<file path="config.mk">
export PLATFORM = asap7
export DESIGN_NAME = link_test_sequencer_flat
export DESIGN_NICKNAME = d
export VERILOG_FILES = /design/src/rtl/link_test_sequencer_pkg.sv /design/src/rtl/link_test_sequencer_if.sv /design/src/rtl/link_test_sequencer_sat_accum.sv /design/src/rtl/link_test_sequencer.sv /design/src/flat_wrapper.sv
export SDC_FILE = /design/constraint.sdc
export NUM_CORES = 1
export LEC_CHECK = 0
export ABC_CLOCK_PERIOD_IN_PS = 661
export BUFFER_PORTS_ARGS = -buffer_cell BUFx3_ASAP7_75t_R
export CORE_MARGIN = 2
export CORE_UTILIZATION = 50
export CORNER = BC
export DETAILED_ROUTE_END_ITERATION = 10
export MAX_ROUTING_LAYER = M5
export PLACE_DENSITY = 0.82
export SLEW_MARGIN = 20
export SYNTH_ARGS = -nofsm -noshare
export SYNTH_HDL_FRONTEND = slang
export SYNTH_SLANG_ARGS = --single-unit
</file>
<file path="constraint.sdc">
# times in ps, capacitances in fF
create_clock -name clk -period 661 [get_ports clk]
set_input_delay 33.05 -clock clk [delete_from_list [all_inputs] [get_ports clk]]
set_output_delay 33.05 -clock clk [all_outputs]
set_load 0.5 [all_outputs]
</file>
<file path="src/rtl/link_test_sequencer_pkg.sv">
// State encodings, fixed timing constants and small helpers shared by the link test sequencer.
package link_test_pkg;

  typedef logic [2:0] state_t;

  localparam state_t ST_IDLE      = 3'd0;
  localparam state_t ST_RESET_DP  = 3'd1;
  localparam state_t ST_WAIT_LOCK = 3'd2;
  localparam state_t ST_SETTLE    = 3'd3;
  localparam state_t ST_MEASURE   = 3'd4;
  localparam state_t ST_DONE      = 3'd5;

  localparam int RESET_DP_CYCLES = 4;
  localparam int ERR_W_DEF       = 32;
  localparam int ECNT_W          = 6;
  localparam int ADDR_W          = 5;
  localparam int RETRY_W         = 4;

  // One spare bit over the log2 so a terminal count never wraps.
  function automatic int cnt_w(input int n);
    return $clog2(n) + 1;
  endfunction

  function automatic logic is_busy(input state_t s);
    return (s == ST_RESET_DP) || (s == ST_WAIT_LOCK) ||
           (s == ST_SETTLE)   || (s == ST_MEASURE);
  endfunction

endpackage

</file>
<file path="src/rtl/link_test_sequencer_if.sv">
// Sequencer <-> aligner/PRBS checker datapath connection.
interface link_test_sequencer_if;
  import link_test_pkg::*;

  logic              aligned_i;
  logic [ECNT_W-1:0] error_count_i;
  logic [ADDR_W-1:0] align_addr_i;
  logic              extract_rst_n_o;

  modport master (
    input  aligned_i,
    input  error_count_i,
    input  align_addr_i,
    output extract_rst_n_o
  );

  modport slave (
    output aligned_i,
    output error_count_i,
    output align_addr_i,
    input  extract_rst_n_o
  );

endinterface

</file>
<file path="src/rtl/link_test_sequencer_sat_accum.sv">
// Saturating error accumulator; clear beats enable and the sum sticks at all-ones.
// nxt_o is the value an enabled cycle would store, so callers can judge the final total early.
module sat_accum
  import link_test_pkg::*;
#(
  parameter int W = ERR_W_DEF
) (
  input  logic              clk,
  input  logic              reset,
  input  logic              clr_i,
  input  logic              en_i,
  input  logic [ECNT_W-1:0] add_i,
  output logic [W-1:0]      acc_o,
  output logic [W-1:0]      nxt_o
);

  logic [W-1:0] acc_q, acc_d;
  logic [W:0]   sum;

  always_comb begin
    sum   = {1'b0, acc_q} + (W+1)'(add_i);
    nxt_o = sum[W] ? '1 : sum[W-1:0];
    acc_d = acc_q;
    if (clr_i) begin
      acc_d = '0;
    end else if (en_i) begin
      acc_d = nxt_o;
    end
  end

  always_ff @(posedge clk) begin
    if (!reset) begin
      acc_q <= '0;
    end else begin
      acc_q <= acc_d;
    end
  end

  assign acc_o = acc_q;

endmodule

</file>
<file path="src/rtl/link_test_sequencer.sv">
// Brings the aligner out of reset, waits for lock, settles, then counts PRBS errors over a window,
// retrying failed attempts; all status outputs are registered.
module link_test_sequencer
  import link_test_pkg::*;
#(
  parameter int LOCK_TIMEOUT  = 8192,
  parameter int SETTLE_CYCLES = 16,
  parameter int MEAS_CYCLES   = 65536,
  parameter int MAX_RETRY     = 3,
  parameter int ERR_THRESH    = 0,
  parameter int ERR_W         = ERR_W_DEF
) (
  input  logic                 clk,
  input  logic                 reset,
  input  logic                 start,
  input  logic                 abort,
  link_test_sequencer_if.master dp,
  output logic                 busy,
  output logic                 done,
  output logic                 pass,
  output logic                 lock_lost,
  output logic [RETRY_W-1:0]   retry_count,
  output logic [ADDR_W-1:0]    lock_addr,
  output logic [ERR_W-1:0]     err_total,
  output logic [2:0]           state_o
);

  localparam int CW_A  = (cnt_w(LOCK_TIMEOUT) > cnt_w(SETTLE_CYCLES)) ?
                         cnt_w(LOCK_TIMEOUT) : cnt_w(SETTLE_CYCLES);
  localparam int CW_B  = (cnt_w(MEAS_CYCLES) > cnt_w(RESET_DP_CYCLES)) ?
                         cnt_w(MEAS_CYCLES) : cnt_w(RESET_DP_CYCLES);
  localparam int CNT_W = (CW_A > CW_B) ? CW_A : CW_B;

  localparam logic [CNT_W-1:0] RST_LAST    = CNT_W'(RESET_DP_CYCLES - 1);
  localparam logic [CNT_W-1:0] LOCK_LAST   = CNT_W'(LOCK_TIMEOUT - 1);
  localparam logic [CNT_W-1:0] SETTLE_LAST = CNT_W'(SETTLE_CYCLES - 1);
  localparam logic [CNT_W-1:0] MEAS_LAST   = CNT_W'(MEAS_CYCLES - 1);

  state_t               state_q, state_d;
  logic [CNT_W-1:0]     cnt_q, cnt_d;
  logic [RETRY_W-1:0]   retry_q, retry_d;
  logic                 lost_q, lost_d;
  logic [ADDR_W-1:0]    addr_q, addr_d;
  logic                 pass_q, pass_d;
  logic                 busy_q, done_q, ext_q;
  logic                 fail_attempt;
  logic                 acc_clr, acc_en;
  logic [ERR_W-1:0]     acc_nxt;

  always_comb begin
    state_d      = state_q;
    cnt_d        = cnt_q;
    retry_d      = retry_q;
    lost_d       = lost_q;
    addr_d       = addr_q;
    pass_d       = pass_q;
    acc_clr      = 1'b0;
    acc_en       = 1'b0;
    fail_attempt = 1'b0;

    if (abort) begin
      state_d = ST_IDLE;
    end else begin
      case (state_q)
        ST_IDLE, ST_DONE: begin
          if (start) begin
            state_d = ST_RESET_DP;
            cnt_d   = '0;
            retry_d = '0;
            lost_d  = 1'b0;
            addr_d  = '0;
            pass_d  = 1'b0;
            acc_clr = 1'b1;
          end
        end
        ST_RESET_DP: begin
          if (cnt_q == RST_LAST) begin
            state_d = ST_WAIT_LOCK;
            cnt_d   = '0;
          end else begin
            cnt_d = cnt_q + 1'b1;
          end
        end
        ST_WAIT_LOCK: begin
          // Lock on the timeout cycle still counts as a lock.
          if (dp.aligned_i) begin
            addr_d  = dp.align_addr_i;
            state_d = ST_SETTLE;
            cnt_d   = '0;
          end else if (cnt_q == LOCK_LAST) begin
            fail_attempt = 1'b1;
          end else begin
            cnt_d = cnt_q + 1'b1;
          end
        end
        ST_SETTLE: begin
          if (!dp.aligned_i) begin
            lost_d       = 1'b1;
            fail_attempt = 1'b1;
          end else if (cnt_q == SETTLE_LAST) begin
            state_d = ST_MEASURE;
            cnt_d   = '0;
            acc_clr = 1'b1;
          end else begin
            cnt_d = cnt_q + 1'b1;
          end
        end
        ST_MEASURE: begin
          // Words seen while unlocked are meaningless, so the loss cycle adds nothing.
          if (!dp.aligned_i) begin
            lost_d       = 1'b1;
            fail_attempt = 1'b1;
          end else begin
            acc_en = 1'b1;
            if (cnt_q == MEAS_LAST) begin
              state_d = ST_DONE;
              pass_d  = (acc_nxt <= ERR_W'(ERR_THRESH));
            end else begin
              cnt_d = cnt_q + 1'b1;
            end
          end
        end
        default: state_d = ST_IDLE;
      endcase

      if (fail_attempt) begin
        if (retry_q < RETRY_W'(MAX_RETRY)) begin
          retry_d = retry_q + 1'b1;
          state_d = ST_RESET_DP;
          cnt_d   = '0;
        end else begin
          state_d = ST_DONE;
          pass_d  = 1'b0;
        end
      end
    end
  end

  always_ff @(posedge clk) begin
    if (!reset) begin
      state_q <= ST_IDLE;
      cnt_q   <= '0;
      retry_q <= '0;
      lost_q  <= 1'b0;
      addr_q  <= '0;
      pass_q  <= 1'b0;
      busy_q  <= 1'b0;
      done_q  <= 1'b0;
      ext_q   <= 1'b0;
    end else begin
      state_q <= state_d;
      cnt_q   <= cnt_d;
      retry_q <= retry_d;
      lost_q  <= lost_d;
      addr_q  <= addr_d;
      pass_q  <= pass_d;
      busy_q  <= is_busy(state_d);
      done_q  <= (state_d == ST_DONE);
      ext_q   <= (state_d != ST_RESET_DP);
    end
  end

  sat_accum #(
    .W (ERR_W)
  ) u_err_acc (
    .clk   (clk),
    .reset (reset),
    .clr_i (acc_clr),
    .en_i  (acc_en),
    .add_i (dp.error_count_i),
    .acc_o (err_total),
    .nxt_o (acc_nxt)
  );

  assign dp.extract_rst_n_o = ext_q;
  assign busy               = busy_q;
  assign done               = done_q;
  assign pass               = pass_q;
  assign lock_lost          = lost_q;
  assign retry_count        = retry_q;
  assign lock_addr          = addr_q;
  assign state_o            = state_q;

endmodule
</file>
<file path="src/flat_wrapper.sv">
// flat-port wrapper written by rule: the top's interface ports become plain ports
module link_test_sequencer_flat import link_test_pkg::*;
#(
  parameter int LOCK_TIMEOUT  = 8192,
  parameter int SETTLE_CYCLES = 16,
  parameter int MEAS_CYCLES   = 65536,
  parameter int MAX_RETRY     = 3,
  parameter int ERR_THRESH    = 0,
  parameter int ERR_W         = ERR_W_DEF
)
  (clk, reset, start, abort, busy, done, pass, lock_lost, retry_count, lock_addr, err_total, state_o, dp_aligned_i, dp_error_count_i, dp_align_addr_i, dp_extract_rst_n_o);
  link_test_sequencer_if dp_i ();
  input  logic clk;
  input  logic reset;
  input  logic start;
  input  logic abort;
  output logic busy;
  output logic done;
  output logic pass;
  output logic lock_lost;
  output logic [RETRY_W-1:0] retry_count;
  output logic [ADDR_W-1:0] lock_addr;
  output logic [ERR_W-1:0] err_total;
  output logic [2:0] state_o;
  input wire logic [$bits(dp_i.aligned_i)-1:0] dp_aligned_i;
  input wire logic [$bits(dp_i.error_count_i)-1:0] dp_error_count_i;
  input wire logic [$bits(dp_i.align_addr_i)-1:0] dp_align_addr_i;
  output wire logic [$bits(dp_i.extract_rst_n_o)-1:0] dp_extract_rst_n_o;
  assign dp_i.aligned_i = dp_aligned_i;
  assign dp_i.error_count_i = dp_error_count_i;
  assign dp_i.align_addr_i = dp_align_addr_i;
  assign dp_extract_rst_n_o = dp_i.extract_rst_n_o;
  link_test_sequencer #(.LOCK_TIMEOUT(LOCK_TIMEOUT), .SETTLE_CYCLES(SETTLE_CYCLES), .MEAS_CYCLES(MEAS_CYCLES), .MAX_RETRY(MAX_RETRY), .ERR_THRESH(ERR_THRESH), .ERR_W(ERR_W)) u_core (.clk(clk), .reset(reset), .start(start), .abort(abort), .dp(dp_i), .busy(busy), .done(done), .pass(pass), .lock_lost(lock_lost), .retry_count(retry_count), .lock_addr(lock_addr), .err_total(err_total), .state_o(state_o));
endmodule
</file>
<file path="asap7_excerpts/config.mk">
# Excerpt of asap7/config.mk
# The design's config.mk overrides what is set with ?=.
export DONT_USE_CELLS          = *x1p*_ASAP7* *xp*_ASAP7*
export DONT_USE_CELLS          += SDF* ICG*
export IO_PLACER_H             ?= M4
export IO_PLACER_V             ?= M5
export PLACE_DENSITY ?= 0.60
export MIN_ROUTING_LAYER       ?= M2
export MIN_CLK_ROUTING_LAYER   ?= M4
export MAX_ROUTING_LAYER       ?= M7
</file>
<file path="asap7_excerpts/tech.lef">
# Excerpt of asap7/lef/asap7_tech_1x_201209.lef
LAYER M2
  TYPE ROUTING ;
  DIRECTION HORIZONTAL ;
  WIDTH 0.018 ;
  PITCH 0.045 0.036 ;
END M2
LAYER M3
  TYPE ROUTING ;
  DIRECTION VERTICAL ;
  PITCH 0.036 ;
  WIDTH 0.018 ;
END M3
LAYER M4
  TYPE ROUTING ;
  DIRECTION HORIZONTAL ;
  PITCH 0.048 ;
  WIDTH 0.024 ;
END M4
LAYER M5
  TYPE ROUTING ;
  DIRECTION VERTICAL ;
  PITCH 0.048 ;
  WIDTH 0.024 ;
END M5
LAYER M6
  TYPE ROUTING ;
  DIRECTION HORIZONTAL ;
  PITCH 0.064 ;
  WIDTH 0.032 ;
END M6
LAYER M7
  TYPE ROUTING ;
  DIRECTION VERTICAL ;
  PITCH 0.064 ;
  WIDTH 0.032 ;
  TYPE ROUTING ;
  DIRECTION VERTICAL ;
END M7
# Excerpt of asap7/lef/asap7sc7p5t_28_R_1x_220121a.lef
SITE asap7sc7p5t
  CLASS CORE ;
  SIZE 0.054 BY 0.270 ;
END asap7sc7p5t
</file>
<file path="asap7_excerpts/setRC.tcl">
# Excerpt of asap7/setRC.tcl
# kohm/um and fF/um, for estimates until the routed wires are extracted.
set_layer_rc -layer M2 -resistance 4.62311E-02 -capacitance 1.84542E-01
set_layer_rc -layer M3 -resistance 3.63251E-02 -capacitance 1.53955E-01
set_layer_rc -layer M4 -resistance 2.03083E-02 -capacitance 1.89434E-01
set_layer_rc -layer M5 -resistance 1.93005E-02 -capacitance 1.71593E-01
set_layer_rc -layer M6 -resistance 1.18619E-02 -capacitance 1.76146E-01
set_layer_rc -layer M7 -resistance 1.25311E-02 -capacitance 1.47030E-01
set_wire_rc -signal -resistance 3.23151E-02 -capacitance 1.73323E-01
set_wire_rc -clock -resistance 5.13971E-02 -capacitance 1.44549E-01
</file>
<file path="asap7_excerpts/cells.lib">
/* Parts of the Liberty data used for synthesis and timing (excerpt, values as in the source). It
   holds, for a selection of cell families, the type with the most total area after synthesis of run
   1. It also covers part of the worst setup path after layout of run 1. Some of that path's arcs
   have their delay table, in full. Of an arc's conditions, only those that set its delay on the
   path are kept. Further tables are examples, with their first few index points only. All files
   have the units and conditions of the first. Other cells, attributes and tables are omitted. */
/* asap7/lib/NLDM/asap7sc7p5t_AO_RVT_FF_nldm_211120.lib.gz */
library (asap7sc7p5t_AO_RVT_FF_nldm_211120) {
  delay_model : table_lookup;
  capacitive_load_unit (1,ff);
  leakage_power_unit : "1pW";
  time_unit : "1ps";
  voltage_unit : "1V";
  nom_temperature : 0;
  nom_voltage : 0.77;
  operating_conditions (PVT_0P77V_0C) {
    process : 1;
    temperature : 0;
    voltage : 0.77;
  }
  lu_table_template (delay_template_7x7_x1) {
    variable_1 : input_net_transition;
    variable_2 : total_output_net_capacitance;
  }
  cell (AO21x1_ASAP7_75t_R) {
    area : 0.08748;
    leakage_power () {
      value : 82.0151;
    }
    pin (Y) {
      direction : output;
      function : "(A1 * A2) + (B)";
      timing () {
        related_pin : "A2";
        timing_sense : positive_unate;
        timing_type : combinational;
        cell_rise (delay_template_7x7_x1) {
          index_1 ("5, 10, 20, 40, 80, 160, 320");
          index_2 ("0.72, 1.44, 2.88, 5.76, 11.52, 23.04, 46.08");
          values ( \
            "12.3905, 14.6609, 18.7278, 26.4243, 41.5564, 71.7318, 132", \
            "13.773, 16.0403, 20.1113, 27.8128, 42.9539, 73.1253, 133.401", \
            "15.9433, 18.2661, 22.3658, 30.0145, 45.1426, 75.31, 135.583", \
            "18.6427, 20.9522, 25.113, 32.9493, 48.1292, 78.3025, 138.572", \
            "22.2918, 24.644, 28.7704, 36.5386, 51.8416, 82.3442, 142.557", \
            "26.7957, 29.3292, 33.5759, 41.3537, 56.4963, 86.8103, 147.537", \
            "31.6977, 34.6586, 39.2014, 47.1008, 62.3716, 92.7601, 153.257" \
          );
        }
      }
    }
    pin (A1) {
      direction : input;
      capacitance : 0.620008;
      rise_capacitance : 0.620008;
      fall_capacitance : 0.611597;
    }
    pin (A2) {
      direction : input;
      capacitance : 0.634173;
      rise_capacitance : 0.634173;
      fall_capacitance : 0.634001;
    }
    pin (B) {
      direction : input;
      capacitance : 0.634463;
      rise_capacitance : 0.626818;
      fall_capacitance : 0.634463;
    }
  }
}
/* asap7/lib/NLDM/asap7sc7p5t_OA_RVT_FF_nldm_211120.lib.gz */
library (asap7sc7p5t_OA_RVT_FF_nldm_211120) {
  power_lut_template (power_template_7x7_x1) {
    variable_1 : input_transition_time;
    variable_2 : total_output_net_capacitance;
  }
  cell (OA21x2_ASAP7_75t_R) {
    area : 0.10206;
    leakage_power () {
      value : 118.393;
    }
    pin (Y) {
      direction : output;
      function : "(A1 * B) + (A2 * B)";
      internal_power () {
        related_pin : "B";
        when : "(!A1 * A2)";
        rise_power (power_template_7x7_x1) {
          index_1 ("5, 10, 20");
          index_2 ("1.44, 2.88, 5.76");
          values ( \
            "0.2211, 0.231332, 0.242734", \
            "0.215092, 0.224645, 0.236653", \
            "0.210249, 0.217085, 0.221296" \
          );
        }
      }
    }
    pin (A1) {
      direction : input;
      capacitance : 0.618357;
      rise_capacitance : 0.61012;
      fall_capacitance : 0.618357;
    }
    pin (A2) {
      direction : input;
      capacitance : 0.64849;
      rise_capacitance : 0.64849;
      fall_capacitance : 0.648421;
    }
    pin (B) {
      direction : input;
      capacitance : 0.636321;
      rise_capacitance : 0.636321;
      fall_capacitance : 0.629252;
    }
  }
}
/* asap7/lib/NLDM/asap7sc7p5t_SIMPLE_RVT_FF_nldm_211120.lib.gz */
library (asap7sc7p5t_SIMPLE_RVT_FF_nldm_250407) {
  lu_table_template (delay_template_7x7) {
    variable_1 : input_net_transition;
    variable_2 : total_output_net_capacitance;
  }
  cell (FAx1_ASAP7_75t_R) {
    area : 0.20412;
    pin (CON) {
      direction : output;
      function : "(!A * !B) + (!A * !CI) + (!B * !CI)";
      timing () {
        related_pin : "CI";
        timing_sense : negative_unate;
        timing_type : combinational;
        when : "(A * !B)";
        cell_fall (delay_template_7x7) {
          index_1 ("5, 10, 20, 40, 80, 160, 320");
          index_2 ("0.72, 1.44, 2.88, 5.76, 11.52, 23.04, 46.08");
          values ( \
            "10.9892, 14.0294, 19.9788, 31.7355, 55.1373, 101.879, 195.346", \
            "12.4386, 15.5025, 21.48, 33.2613, 56.6808, 103.44, 196.913", \
            "15.3452, 18.5059, 24.4997, 36.3204, 59.7828, 106.553, 200.036", \
            "19.2568, 23.4233, 30.4684, 42.4802, 65.9482, 112.765, 206.252", \
            "24.2047, 29.6151, 38.8998, 53.9053, 78.3794, 125.249, 218.742", \
            "30.1801, 37.2975, 49.3791, 69.267, 100.411, 150.234, 243.798", \
            "37.2115, 46.3424, 62.2412, 88.3059, 129.615, 193.806, 293.949" \
          );
        }
      }
    }
    pin (SN) {
      direction : output;
      function : "(A * B * !CI) + (A * !B * CI) + (!A * B * CI) + (!A * !B * !CI)";
    }
    pin (A) {
      direction : input;
      capacitance : 2.04328;
      rise_capacitance : 2.04328;
      fall_capacitance : 2.0414;
    }
    pin (B) {
      direction : input;
      capacitance : 2.24198;
      rise_capacitance : 2.23871;
      fall_capacitance : 2.24198;
    }
    pin (CI) {
      direction : input;
      capacitance : 1.65129;
      rise_capacitance : 1.64904;
      fall_capacitance : 1.65129;
    }
  }
}
/* asap7/lib/NLDM/asap7sc7p5t_SEQ_RVT_FF_nldm_220123.lib */
library (asap7sc7p5t_SEQ_RVT_FF_nldm_220123) {
  power_lut_template (passive_power_template_7x1) {
    variable_1 : input_transition_time;
  }
  cell (DFFHQNx1_ASAP7_75t_R) {
    area : 0.2916;
    leakage_power () {
      value : 150.698;
    }
    pin (QN) {
      direction : output;
      function : "IQN";
    }
    pin (CLK) {
      direction : input;
      capacitance : 0.52201;
      rise_capacitance : 0.517449;
      fall_capacitance : 0.52201;
      internal_power () {
        when : "(!D * !QN)";
        fall_power (passive_power_template_7x1) {
          index_1 ("5, 10");
          values ( \
            "0.729938, 0.724046" \
          );
        }
      }
    }
    pin (D) {
      direction : input;
      capacitance : 0.62135;
      rise_capacitance : 0.62135;
      fall_capacitance : 0.619256;
    }
    ff (IQN,IQNN) {
      clocked_on : "CLK";
      next_state : "!D";
    }
  }
}
</file>
# --- Yosys cells after proc, flatten, opt, wreduce, memory -nomap -nowiden ---
# Index checks and enable logic that the tools add are counted.
classes:
  n_reduce_logical: 11
  n_bitwise: 2
  mux: 52
  eq_ne: 18
  n_addsub: 3
  magnitude_cmp: 2
ops:
  columns: ["cell", "n"]
  rows:
  - ["$mux W17", 10]
  - ["$pmux W17 S5", 1]
  - ["$add A32 B6 Y33", 1]
  - ["$le A32 B1 Y1 const B", 1]
  - ["$mux W32", 1]
  - ["$mux W3", 10]
  - ["$mux W1", 18]
  - ["$add A17 B1 Y17 const B", 1]
  - ["$eq A17 B13 Y1 const B", 1]
  - ["$eq A17 B16 Y1 const B", 1]
  - ["$eq A17 B2 Y1 const B", 1]
  - ["$eq A17 B4 Y1 const B", 1]
  - ["$mux W4", 4]
  - ["$pmux W3 S5", 1]
  - ["$eq A3 B2 Y1 const B", 4]
  - ["$eq A3 B3 Y1 const B", 4]
  - ["$mux W5", 2]
  - ["$pmux W5 S2", 1]
  - ["$pmux W1 S2", 4]
  - ["$reduce_and A4 Y1", 2]
  - ["$eq A3 B1 Y1 const B", 2]
  - ["$ne A2 B2 Y1 const B", 3]
  - ["$reduce_or A2 Y1", 3]
  - ["$add A4 B1 Y4 const B", 1]
  - ["other kinds (6)", 10]
word_totals:
  regBits: 66
  inputBits: 16
  out_inout_bits: 49
  wordCells: 98

# --- Logic depth before layout (Yosys ltp) ---
# Gate-level depths: netlist of run 1.
depth:
  ltp_word: 11
  mapped_depth: 14
  ltp_nobuf: 12

# --- Modules after synthesis ---
# From an unflattened synthesis of run 1, not the netlist that was laid out.
unflattened:
  hier_cells: 678
  hier_area_um2: 78.280
modules_own_cells:
  columns: ["module", "area_each_um2", "cells_each", "n_inst", "seq_area_each_um2"]
  rows:
  - ["sat_accum", 41.072, 349, 1, 9.331]
  - ["link_test_sequencer", 37.208, 329, 1, 9.914]

# --- Worst setup path after synthesis of run 1 ---
# Ideal clock, no wire load.
synth_timing:
  kind: "register -> register"
  startpoint: "reg u_core.u_err_acc.acc_q[0] (netlist: u_core.u_err_acc.acc_o[0])"
  endpoint: "reg u_core.pass_q (netlist: u_core.pass)"
  synth_period_minus_slack_ps: 319.9
  arrival_time_ps: 304.8
  path_stages_with_launch: 14
  slack_ps: 341.1
  setup_ps: 15.0
  path_buffers: 1
  required_ps: 646.0
  cell_sequence: "DFFHQNx1 INVx1 NAND2x1 FAx1 INVx1 MAJx2 AO21x1 AO21x1 BUFx3 OR5x1 AOI22x1 AND5x1 AND5x1 OA21x2"
synth_via:
  elab_chain_len: 8
synth_rtl:
  columns: ["element", "line", "text"]
  rows:
  - ["from (decl)", "link_test_sequencer_sat_accum.sv:17", "logic [W-1:0] acc_q, acc_d;"]
  - ["from (signal assigned)", "link_test_sequencer_sat_accum.sv:33", "acc_q <= '0;"]
  - ["from (signal assigned)", "link_test_sequencer_sat_accum.sv:35", "acc_q <= acc_d;"]
  - ["$add A32 B6 Y33 *", "link_test_sequencer_sat_accum.sv:21", "sum = {1'b0, acc_q} + (W+1)'(add_i);"]
  - ["$mux W32 *", "link_test_sequencer_sat_accum.sv:22", "nxt_o = sum[W] ? '1 : sum[W-1:0];"]
  - ["$le A32 B1 Y1 *", "link_test_sequencer.sv:117", "pass_d = (acc_nxt <= ERR_W'(ERR_THRESH));"]
  - ["$mux W1 *", "link_test_sequencer.sv:115", "if (cnt_q == MEAS_LAST) begin"]
  - ["$mux W1 *", "link_test_sequencer.sv:110", "if (!dp.aligned_i) begin"]
  - ["$pmux W1 S2 *", "link_test_sequencer.sv:64", "case (state_q)"]
  - ["$mux W1", "link_test_sequencer.sv:127", "if (retry_q < RETRY_W'(MAX_RETRY)) begin"]
  - ["$mux W1 *", "link_test_sequencer.sv:126", "if (fail_attempt) begin"]
  - ["to (signal assigned)", "link_test_sequencer.sv:156", "pass_q <= pass_d;"]
  - ["to (decl)", "link_test_sequencer.sv:44", "logic pass_q, pass_d;"]
# Mark *: on every way between the ends. The rest lies on a longest branch, timed or not.
# A chain may end at the register's enable or synchronous reset.

# --- Worst setup path in the final report of run 1 ---
# Same ends and word-level chain as after synthesis.

# --- The excerpt's cells in the synthesized netlist of run 1 ---
synth_cells_by_type:
  columns: ["lib_cell", "n", "area_um2"]
  rows:
  - ["DFFHQNx1", 66, 19.246]
  - ["OA21x2", 42, 4.287]
  - ["AO21x1", 43, 3.762]
  - ["FAx1", 1, 0.204]
  - ["other types (45)", 508, 49.280]
  - ["total", 660, 76.778]

# --- Slew, load and delay along the final worst setup path of run 1 ---
# Extracted parasitics: loads include the wires, and delays are computed at the effective capacitance, not at the whole load.
layout_launch:
  kind: "register -> register"
  launch_clk_at_ps: 48.1
layout_arcs:
  columns: ["lib_cell", "arc", "edge_in_out", "wire_delay_in_ps", "in_slew_ps", "output_load_fF", "cell_delay_ps", "t_out_ps"]
  rows:
  - ["DFFHQNx1", "CLK to QN", "rise to rise", 0.0, 19.3, 1.96, 42.9, 91.1]
  - ["INVx1", "A to Y", "rise to fall", 0.2, 20.6, 4.89, 19.1, 110.3]
  - ["NAND2x1", "A to Y", "fall to rise", 0.6, 29.0, 2.50, 20.2, 131.1]
  - ["FAx1", "CI to CON", "rise to fall", 0.2, 24.0, 1.77, 20.9, 152.2]
  - ["INVx1", "A to Y", "fall to rise", 0.0, 30.0, 1.11, 11.9, 164.1]
  - ["MAJx2", "C to Y", "rise to rise", 0.1, 14.2, 3.12, 21.9, 186.1]
  - ["AO21x1", "A2 to Y", "rise to rise", 0.2, 15.2, 3.79, 23.6, 209.9]
  - ["AO21x1", "A2 to Y", "rise to rise", 0.3, 26.5, 17.33, 59.0, 269.2]
  - ["OA22x2", "A1 to Y", "rise to rise", 3.3, 112.5, 0.58, 32.8, 305.3]
  - ["AND5x1", "D to Y", "rise to rise", 0.0, 8.7, 0.77, 29.7, 335.0]
  - ["AND5x1", "D to Y", "rise to rise", 0.1, 12.4, 0.68, 30.0, 365.0]
  - ["AND5x1", "C to Y", "rise to rise", 0.1, 12.0, 0.76, 29.4, 394.4]
  - ["OA21x2", "A2 to Y", "rise to rise", 0.1, 12.4, 0.67, 15.9, 410.4]
layout_path_end:
  arrival_time_ps: 410.4
  required_ps: 700.9
  slack_ps: 290.5

==> results of run 1 <==
flip-flops by register name, summed over array words and instances, names as in the netlist:
| name | cells |
|---|---|
| u_core.busy | 1 |
| u_core.cnt_q | 17 |
| u_core.done | 1 |
| u_core.dp.extract_rst_n_o | 1 |
| u_core.lock_addr | 5 |
| u_core.lock_lost | 1 |
| u_core.pass | 1 |
| u_core.retry_count | 4 |
| u_core.state_o | 3 |
| u_core.u_err_acc.acc_o | 32 |
routing by layer:
metal	up-vias	routed length [um]	GRT usage [%]
M1	2437	-	-
M2	3412	691	18.9
M3	554	848	15.7
M4	47	230	2.50
M5	0	40	1.99
M6	0	0	-
M7	-	0	-
layout make-up:
class	instances	area, um^2
fill	719	65.5
multi-input combinational	472	50.9
sequential	66	19.2
timing repair buffer	64	5.60
inverter	86	3.79
tap	90	2.62
clock buffer	14	1.81
clock inverter	2	0.175
stage by stage:
stage                     area (um^2)  hold slack [ps]  setup WS (ps)  utilization [%]
after global placement           82.1             39.2            299             54.9
after CTS                        84.1             6.80            294             56.2
after floorplan                  76.8             36.3            341                -
after detailed placement         82.1             40.2            292             54.9
after global routing             84.1             5.21            282             56.2
final                            84.1             8.14            290             56.2
power groups by stage:
stage               clock [mW]  sequential [mW]  combinational, mW
finish                   0.129            0.151             0.0309
global route             0.134            0.151             0.0321
CTS                      0.129            0.151             0.0306
detailed placement           0            0.157             0.0306
global placement             0            0.157             0.0301
floorplan                    0            0.156             0.0256
layout by cell type, fill, tap and decap left out, drive strengths merged, types with 5 or more instances in the layout:
cell	synthesis	final
INV	86	88
BUF	36	78
DFFHQN	66	66
AO21	43	43
OA21	42	42
AND3	42	42
OR3	42	42
NOR2	34	34
AND2	31	31
NAND2	30	30
OA211	27	27
OR2	22	22
XNOR2	20	20
OAI21	19	19
OR4	19	19
AOI21	17	17
OR5	10	10
AND5	9	9
AOI221	9	9
AND4	9	9
AO32	7	7
AO221	7	7
AOI211	5	5
tightest hold or removal path, cell delays in order:
cell,delay [ps]
BUFx3,10
AND3x1,9
OA21x2,16
kinds of logic after synthesis:
group | after synthesis | synth area share [%]
compound gates | 195 | 30.0
buf+inv | 122 | 8.68
flops | 66 | 25.1
fa+ha+maj | 3 | 0.608
simple gates | 251 | 30.8
xor+xnor | 23 | 4.80
how the worst min path moves through the flow:
stage / from / to / slack, ps / depth (start not counted)
after floorplan: reset / u_core.retry_count[1] / 36 / 2
after global placement: u_core.retry_count[2] / u_core.retry_count[2] / 39 / 1
after detailed placement: u_core.retry_count[3] / u_core.retry_count[3] / 40 / 1
after CTS: dp_align_addr_i[1] / u_core.lock_addr[1] / 7 / 3
after global routing: dp_align_addr_i[4] / u_core.lock_addr[4] / 5 / 3
final: dp_align_addr_i[1] / u_core.lock_addr[1] / 8 / 3
==> run_results.csv, run 1 <==
group,metric,value,unit
yosys,synth_largest_area_cell,"DFFHQNx1",
critical_path,cp_num_cells,12,
critical_path,cp_slowest_cell,"AO21x1",
yosys,synth.most_common_cell,"INVx1",
sta,fin_setup_tns,0,ps
sta,final_max_slew_viol_count,0,
critical_path,crit_path_start_kind,"flop",
sta,finalCriticalPeriod,371,ps
job,cap_viol_max_count,0,
critical_path,r2r-start,"u_core.u_err_acc.acc_o[0]",
yosys,synth_cells,660,
drt,via_per_inst,8.12,
critical_path,endpoint,"u_core.pass",
cts,cts_resized,0,
die,fp.dieW,16.4,um
grt,first_global_vias,5635,
grt,grt_start_max_net_pins,31,
critical_path,required,701,ps
yosys,ys.flop_type,"DFFHQNx1",
drt,wl_per_cell,2.28,um
power,report.power.total,0.311,mW
sta,worst_slew_pin_slew,149,ps
outcome,status,"complete, no violations",
drt,drtIter0Drc,210,
critical_path,cp.arrival,410,ps
sta,relSlewSlack,53.3,%
power,internal_power,0.234,mW
cells_and_area,nets,716,
power,p_seq_share,48.6,%
sta,max_freq,2700,MHz
cells_and_area,drive_above_1_share,35.4,%
critical_path,critPathMaxFanout,19,
cts,clkLatencyLatePin,48,ps
cts,cts.path.max_buffers,2,
power,p_clk_share,41.5,%
critical_path,cp-startpoint,"u_core.u_err_acc.acc_o[0]",
drt,dr.pass1.iters,4,
yosys,synth_area_leaders,"DFFHQNx1 (25%), OA21x2 (5.6%), AO21x1 (4.9%)",
power,switchingPower,0.0772,mW
drt,vias,6450,
cts,cts_tree,"built",
cells_and_area,antennaDiodeCount,0,
power,powerDensity,3700,nW/um^2
critical_path,worst_r2r_path_depth,12,
critical_path,crit_path_cell_trace,"INVx1 > NAND2x1 > FAx1 > INVx1 > MAJx2 > AO21x1 > AO21x1 > OA22x2 > AND5x1 > AND5x1 > AND5x1 > OA21x2",
sta,rsz0062_at_grt,"no",
place,place_congestion,0.690,
place,dp_hpwl,1380,um
place,portBuffers,64,
critical_path,critical_path_class,"reg -> reg",
place,dp.cells,778,
die,core_area,150,um^2
power,ir_drop,1250,uV
cts,cts-root-buf,"BUFx4",
yosys,yosys_warnings,1,
die,ios,65,
critical_path,worstReg2RegEnd,"u_core.pass",
cts,clock-sinks,66,
die,rows,45,
die,dieArea,269,um^2
sta,finClkSkew,3.75,ps
critical_path,endpoint_kind,"flop",
yosys,syn_avg_cell_area,0.116,um^2
sta,final_hold_viol_count,0,
critical_path,r2r_setup_slack,290,ps
critical_path,cpPeakStageDelay,59,ps
grt,grt_overflow_total,0,
cells_and_area,stdcell_count,794,
cts,htreeDepth,3,
die,initial_core_util,51.3,%
grt,grt.total_usage,10.5,%
critical_path,worst-path-buf-inv,2,
cts,cts_buffers,9,
hold_path,hold_path.class,"in -> reg",
cts,clk_pin_slew_worst_paths,19,ps
drt,drc,0,
grt,grt_pass1_wl,2830,um
yosys,yosys-top-cells-count,"INVx1 (84), DFFHQNx1 (66), AO21x1 (43), OA21x2 (42), AND3x1 (41)",
power,sw_frac_of_total,24.8,%
yosys,syn-num-nets,677,
yosys,async_reset_ff_share,0,%
yosys,synth.distinct_cells,49,
drt,drt-total-wl,1810,um
sta,setup_violations,0,
power,leakagePower,57.6,nW
yosys,ys_seq_area_share,25.1,%
drt,drtAntennaViolNets,0,
critical_path,cp_top_family,"compound AO/OA/AOI/OAI gates",
die,die_height,16.4,um
cts,postCtsSetupRepairBufs,0,
sta,period_share,56.1,%
yosys,ys_ff_latch,66,
critical_path,crit_path_frequent_cell,"AND5x1",
yosys,yosysTopAreaCellShare,25.1,%
yosys,synth.cell_area,76.8,um^2
power,comb_power_share,9.9,%
cells_and_area,area_delta_synth_final,9.55,%
cts,ctsHoldBuffers,0,
(Power assumes the default switching activity.)
==> inputs of run 2 (changes only) <==
--- a/config.mk
+++ b/config.mk
@@ -5,14 +5,15 @@
 export SDC_FILE = /design/constraint.sdc
 export NUM_CORES = 1
 export LEC_CHECK = 0
-export ABC_CLOCK_PERIOD_IN_PS = 661
+export ABC_AREA = 1
+export ABC_CLOCK_PERIOD_IN_PS = 330
 export BUFFER_PORTS_ARGS = -buffer_cell BUFx3_ASAP7_75t_R
 export CORE_MARGIN = 2
 export CORE_UTILIZATION = 50
 export CORNER = BC
 export DETAILED_ROUTE_END_ITERATION = 10
 export MAX_ROUTING_LAYER = M5
-export PLACE_DENSITY = 0.82
+export PLACE_DENSITY = 0.85
 export SLEW_MARGIN = 20
 export SYNTH_ARGS = -nofsm -noshare
 export SYNTH_HDL_FRONTEND = slang
==> constraint.sdc (replaced) <==
# times in ps, capacitances in fF
create_clock -name clk -period 330 [get_ports clk]
set_input_delay 16.5 -clock clk [delete_from_list [all_inputs] [get_ports clk]]
set_output_delay 16.5 -clock clk [all_outputs]
set_load 0.5 [all_outputs]
==> run 2 against run 1 <==
Compared with the run above: sequential share of layout area decreased by 1.5 points; clock-buffer cell count down 1; flip-flop and latch count stayed put; wire length is 4.5% lower; synthesized area grew 4.3%; critical path depth rose by 4; largest power group unchanged; cell count up 7.9%; setup slack worse by 280 ps.
==> run_results.csv, run 2 <==
group,metric,value,unit
outcome,status,"complete, no violations",
sta,rsz0062_at_grt,"no",
sta,hold_slack,2.98,ps
power,powerDensity,7400,nW/um^2
sta,worst_slew_pin_slew,126,ps
cts,cts_resized,0,
yosys,synth.most_common_cell,"INVx1",
yosys,synth_area_leaders,"DFFHQNx1 (24%), NAND2x1 (7.9%), NOR2x1 (6.8%)",
drt,drtAntennaViolNets,0,
drt,drc,0,
cells_and_area,antennaDiodeCount,0,
die,ios,65,
drt,drt-total-wl,1730,um
power,comb_power_share,10.7,%
cells_and_area,fin_area,90.2,um^2
place,dp_hpwl,1380,um
power,p_seq_share,45.8,%
critical_path,cp_top_family,"simple AND/OR/NAND/NOR gates",
die,dieArea,277,um^2
grt,first_global_vias,5528,
die,rows,46,
hold_path,hold_path.class,"in -> reg",
grt,grt_pass1_wl,2750,um
cts,clkLatencyLatePin,49,ps
power,sw_frac_of_total,23.9,%
power,internal_power,0.508,mW
place,place_congestion,0.662,
sta,finClkSkew,4.61,ps
cts,htreeDepth,3,
yosys,synth.cell_area,80.1,um^2
yosys,yosys_warnings,1,
cts,ctsHoldBuffers,3,
cells_and_area,layout_common_cells,"INVx1 (108), BUFx3 (73), NAND2x1 (72)",
yosys,ys_seq_area_share,24.0,%
cts,clock-sinks,66,
cells_and_area,area_delta_synth_final,12.6,%
yosys,synth_largest_area_cell,"DFFHQNx1",
yosys,syn-num-nets,709,
place,placed_area,87.7,um^2
cts,cts_buffers,9,
die,initial_core_util,51.3,%
drt,vias,6089,
cells_and_area,fin_util,57.7,%
cts,cts-root-buf,"BUFx4",
cts,postCtsSetupRepairBufs,0,
power,leakagePower,62.3,nW
critical_path,cp.arrival,361,ps
cells_and_area,fillCellCount,849,
critical_path,critPathMaxFanout,6,
sta,max_freq,3180,MHz
critical_path,worst-path-buf-inv,2,
critical_path,critical_path_class,"reg -> reg",
sta,period_share,95.4,%
yosys,yosys-top-cells-count,"INVx1 (108), NAND2x1 (72), DFFHQNx1 (66), NOR2x1 (62), AO21x1 (41)",
power,ir_drop,3680,uV
yosys,syn_avg_cell_area,0.116,um^2
sta,final_max_slew_viol_count,0,
cts,cts.path.max_buffers,2,
drt,drtIter0Drc,127,
critical_path,crit_path_cell_trace,"INVx1 > NAND2x1 > FAx1 > INVx1 > NOR3x1 > OAI21x1 > NOR3x1 > AND2x2 > OAI21x1 > NOR2x1 > NAND2x1 > NOR3x1 > AOI21x1 > OAI21x1 > NAND2x1 > AOI21x1",
yosys,synth.distinct_cells,44,
cts,cts_tree,"built",
power,report.power.total,0.667,mW
cells_and_area,final_common_cell,"INVx1",
critical_path,cp_num_cells,16,
sta,final_hold_viol_count,0,
sta,fin_setup_tns,0,ps
power,p_clk_share,43.4,%
yosys,async_reset_ff_share,0,%
power,switchingPower,0.160,mW
place,portBuffers,64,
die,core_area,156,um^2
cells_and_area,largest_reg_flops,32,
hold_path,hold_depth,3,
yosys,ys_ff_latch,66,
sta,relSlewSlack,60.7,%
job,cap_viol_max_count,0,
sta,setup_violations,0,
critical_path,crit_path_start_kind,"flop",
sta,finalCriticalPeriod,315,ps
cts,clk_pin_slew_worst_paths,16,ps
grt,grt.total_usage,9.73,%
yosys,yosysTopAreaCellShare,24.0,%
critical_path,endpoint_kind,"flop",
grt,grt_start_max_net_pins,20,
critical_path,required,376,ps
yosys,synth_cells,692,
die,die_height,16.7,um
critical_path,cpPeakStageDelay,45,ps
critical_path,worst_r2r_path_depth,16,
cells_and_area,drive_above_1_share,31.1,%
grt,grt_overflow_total,0,
critical_path,cp_slowest_cell,"DFFHQNx1",
drt,via_per_inst,7.11,
drt,wl_per_cell,2.02,um
drt,dr.pass1.iters,4,
die,fp.dieW,16.7,um
yosys,ys.flop_type,"DFFHQNx1",
cells_and_area,nets,778,
run 2: cell types whose count changed in the layout (fill, tap and decap cells not counted), sizes merged, moves of 21 or more:
cell   before  now
INV        88  118
NAND2      30   76
NAND3       0   21
NOR2       34   69
OR3        42    2
XOR2        3   25
run 2: path summary, 6_finish.rpt:
check,slack [ps],to,startpoint
worst max register to register,15,u_core.pass,u_core.u_err_acc.acc_o[0]
worst max-delay path,15,u_core.pass,u_core.u_err_acc.acc_o[0]
worst min-delay path,3,u_core.u_err_acc.acc_o[0],dp_error_count_i[0]
worst min register to register,43,u_core.u_err_acc.acc_o[16],u_core.u_err_acc.acc_o[16]
run 2: kinds of logic (layout without fill, tap and decap cells):
group / count (synthesis) / in the layout / synth area share, %
buffers and inverters: 135 / 208 / 8.44
XOR/XNOR: 29 / 29 / 5.82
AO/OA/AOI/OAI: 191 / 191 / 27.3
AND/OR/NAND/NOR: 270 / 270 / 34.2
adder cells (fa/ha/maj): 1 / 1 / 0.255
flip-flops: 66 / 66 / 24.0
run 2: worst reg2reg max path, delay by kind of cell (launching register included):
kind,cells,stage delay (ps)
buffers and inverters,2,34
flip-flops,1,45
AND/OR/NAND/NOR,8,144
AO/OA/AOI/OAI,5,71
adder cells (fa/ha/maj),1,20
run 2: power by group through the flow:
stage / Combinational, mW / Clock (mW) / Sequential (mW)
5_1_grt: 0.0747 / 0.299 / 0.306
4_1_cts: 0.0715 / 0.291 / 0.306
6_report: 0.0717 / 0.290 / 0.306
3_3_place_gp: 0.0701 / 0 / 0.317
3_5_place_dp: 0.0706 / 0 / 0.317
2_1_floorplan: 0.0533 / 0 / 0.317
run 2: stage by stage:
step | worst slack [ps] | instances
2_1_floorplan | 19.9 | 692
3_3_place_gp | 12.4 | 838
3_5_place_dp | 9.51 | 838
4_1_cts | 16.4 | 856
5_1_grt | 3.47 | 857
6_report | 15.2 | 857
run 2: cell type report:
type / instances / area, um^2 / share of cell area [%]
well taps: 92 / 2.68 / 2.97
clock buffers: 13 / 2.10 / 2.33
inverters: 116 / 5.25 / 5.82
clock inverters: 2 / 0.146 / 0.162
repair buffers: 77 / 6.68 / 7.40
multi-input cells: 491 / 54.1 / 60.0
flip-flops and latches: 66 / 19.2 / 21.3
run 2: per-layer routing:
metal  wire length (um)  track usage [%]  up-vias  share of wire (%)
M4                  158             2.14       64                9.1
M7                    0                -        -                  0
M1                    -                -     2426                  -
M3                  865             15.6      355                 50
M6                    0                -        0                  0
M5                   64             2.18        0                3.7
M2                  640             16.2     3244                 37
==> inputs of run 3 (changes only) <==
--- a/config.mk
+++ b/config.mk
@@ -7,13 +7,13 @@
 export LEC_CHECK = 0
 export ABC_AREA = 1
 export ABC_CLOCK_PERIOD_IN_PS = 330
-export BUFFER_PORTS_ARGS = -buffer_cell BUFx3_ASAP7_75t_R
 export CORE_MARGIN = 2
 export CORE_UTILIZATION = 50
 export CORNER = BC
 export DETAILED_ROUTE_END_ITERATION = 10
+export DONT_BUFFER_PORTS = 1
 export MAX_ROUTING_LAYER = M5
-export PLACE_DENSITY = 0.85
+export PLACE_DENSITY = 0.81
 export SLEW_MARGIN = 20
 export SYNTH_ARGS = -nofsm -noshare
 export SYNTH_HDL_FRONTEND = slang
==> run 3 against run 2 <==
Compared with the run above: via count increased by 0.34%; wire length increased by 6.5%; hold slack got worse by 1.1 ps; setup slack improved by 2.5 ps; register-to-register slack improved by 2 ps; clock power decreased by 26%; total power decreased by 12%; combinational power decreased by 12%; die area unchanged; non-clock buffer count decreased by 51.
==> run_results.csv, run 3 (synthesis results as in run 2) <==
group,metric,value,unit
outcome,status,"complete, no violations",
place,portBuffers,0,
cells_and_area,area_delta_synth_final,6.28,%
sta,finalCriticalPeriod,312,ps
place,dp_hpwl,1440,um
power,powerDensity,6860,nW/um^2
sta,max_freq,3200,MHz
sta,worst_slew_pin_slew,130,ps
power,p_seq_share,52.3,%
drt,via_per_inst,7.57,
sta,relSlewSlack,59.5,%
drt,drtAntennaViolNets,0,
cells_and_area,layout_common_cells,"INVx1 (108), NAND2x1 (72), DFFHQNx1 (66)",
place,place_congestion,0.721,
cells_and_area,final_common_cell,"INVx1",
power,ir_drop,2100,uV
power,p_clk_share,36.9,%
critical_path,endpoint_kind,"flop",
sta,fin_setup_tns,0,ps
die,fp.dieW,16.7,um
drt,drtIter0Drc,158,
die,ios,65,
power,switchingPower,0.174,mW
cts,cts-root-buf,"BUFx4",
cts,clkLatencyLatePin,49,ps
cells_and_area,fin_util,54.5,%
power,comb_power_share,10.8,%
drt,dr.pass1.iters,4,
critical_path,cp.arrival,349,ps
critical_path,required,367,ps
cells_and_area,fin_area,85.1,um^2
cts,clock-sinks,66,
place,placed_area,82.0,um^2
cells_and_area,largest_reg_flops,32,
sta,finClkSkew,3.66,ps
die,initial_core_util,51.3,%
die,rows,46,
grt,grt.total_usage,10.3,%
cells_and_area,antennaDiodeCount,0,
grt,first_global_vias,5527,
sta,final_hold_viol_count,0,
power,leakagePower,56.7,nW
power,sw_frac_of_total,29.8,%
sta,final_max_slew_viol_count,0,
cts,htreeDepth,3,
job,cap_viol_max_count,0,
cts,cts_buffers,9,
sta,setup_violations,0,
grt,grt_start_max_net_pins,20,
critical_path,crit_path_start_kind,"flop",
die,dieArea,277,um^2
cells_and_area,fillCellCount,781,
grt,grt_pass1_wl,2860,um
drt,wl_per_cell,2.28,um
drt,drt-total-wl,1840,um
drt,vias,6110,
power,internal_power,0.410,mW
critical_path,critPathMaxFanout,7,
sta,rsz0062_at_grt,"no",
grt,grt_overflow_total,0,
cells_and_area,drive_above_1_share,26.4,%
drt,drc,0,
cts,clk_pin_slew_worst_paths,20,ps
cells_and_area,nets,727,
die,die_height,16.7,um
die,core_area,156,um^2
critical_path,critical_path_class,"reg -> reg",
hold_path,hold_path.class,"in -> reg",
cts,cts.path.max_buffers,2,
sta,period_share,94.6,%
cts,cts_tree,"built",
-- run 3: power by group through the flow --
stage	clock (mW)	sequential, mW	combinational, mW
after floorplan	0	0.317	0.0533
final	0.216	0.305	0.0631
after global placement	0	0.317	0.0550
after CTS	0.216	0.306	0.0627
after detailed placement	0	0.317	0.0554
after global routing	0.226	0.305	0.0659
-- run 3: final cells by class --
cell class / count / area [um^2] / area share, %
Sequential cell: 66 / 19.2 / 22.6
Clock buffer: 9 / 0.919 / 1.08
Timing Repair Buffer: 26 / 2.16 / 2.53
Tap cell: 92 / 2.68 / 3.15
Clock inverter: 7 / 0.656 / 0.771
Inverter: 116 / 5.25 / 6.16
Multi-Input combinational cell: 491 / 54.2 / 63.7
-- run 3: final timing paths --
check                        startpoint                    endpoint  slack, ps  cells after the start
max                     u_core.cnt_q[1]             u_core.cnt_q[9]         18                     16
min                 dp_error_count_i[0]   u_core.u_err_acc.acc_o[1]          2                      3
max reg2reg             u_core.cnt_q[1]             u_core.cnt_q[9]         18                     16
min reg2reg  u_core.u_err_acc.acc_o[16]  u_core.u_err_acc.acc_o[16]         43                      1
-- run 3: routing by layer --
layer	routed length, um	track usage (%)	vias to the layer above
M4	249	3.68	65
M7	0	-	-
M2	644	17.0	3272
M5	73	2.34	0
M1	-	-	2324
M6	0	-	0
M3	876	15.5	449
-- run 3: critical path, stage by stage (launching register included) --
cell	delay, ps
DFFHQNx1	54
NOR2x2	16
NAND2x2	14
NOR2x2	14
NAND2x2	16
NOR2x2	17
NAND3x2	23
NOR2x2	16
NAND2x2	14
INVx1	10
NOR2x1	14
NOR2x2	15
AND2x4	21
INVx3	10
AO32x1	21
NAND2x1	8
AOI21x1	9
-- run 3: what timing repair did --
| item | CTS | global route |
|---|---|---|
| hold endpoints to repair | 36 | 2 |
| resized for setup | 0 | 1 |
| endpoints found under the setup margin | 0 | 1 |
| hold buffers | 14 | 2 |
| setup buffers | 0 | 3 |
-- run 3: stage by stage --
stage | instances | power, mW | hold WS (ps) | setup slack (ps)
after floorplan | 692 | 0.371 | 18.1 | 19.9
after global placement | 772 | 0.372 | 19.6 | 15.3
after detailed placement | 772 | 0.373 | 19.6 | 6.89
after CTS | 802 | 0.584 | 0.655 | 12.0
after global routing | 807 | 0.598 | 0.248 | 6.61
final | 807 | 0.584 | 1.91 | 17.7
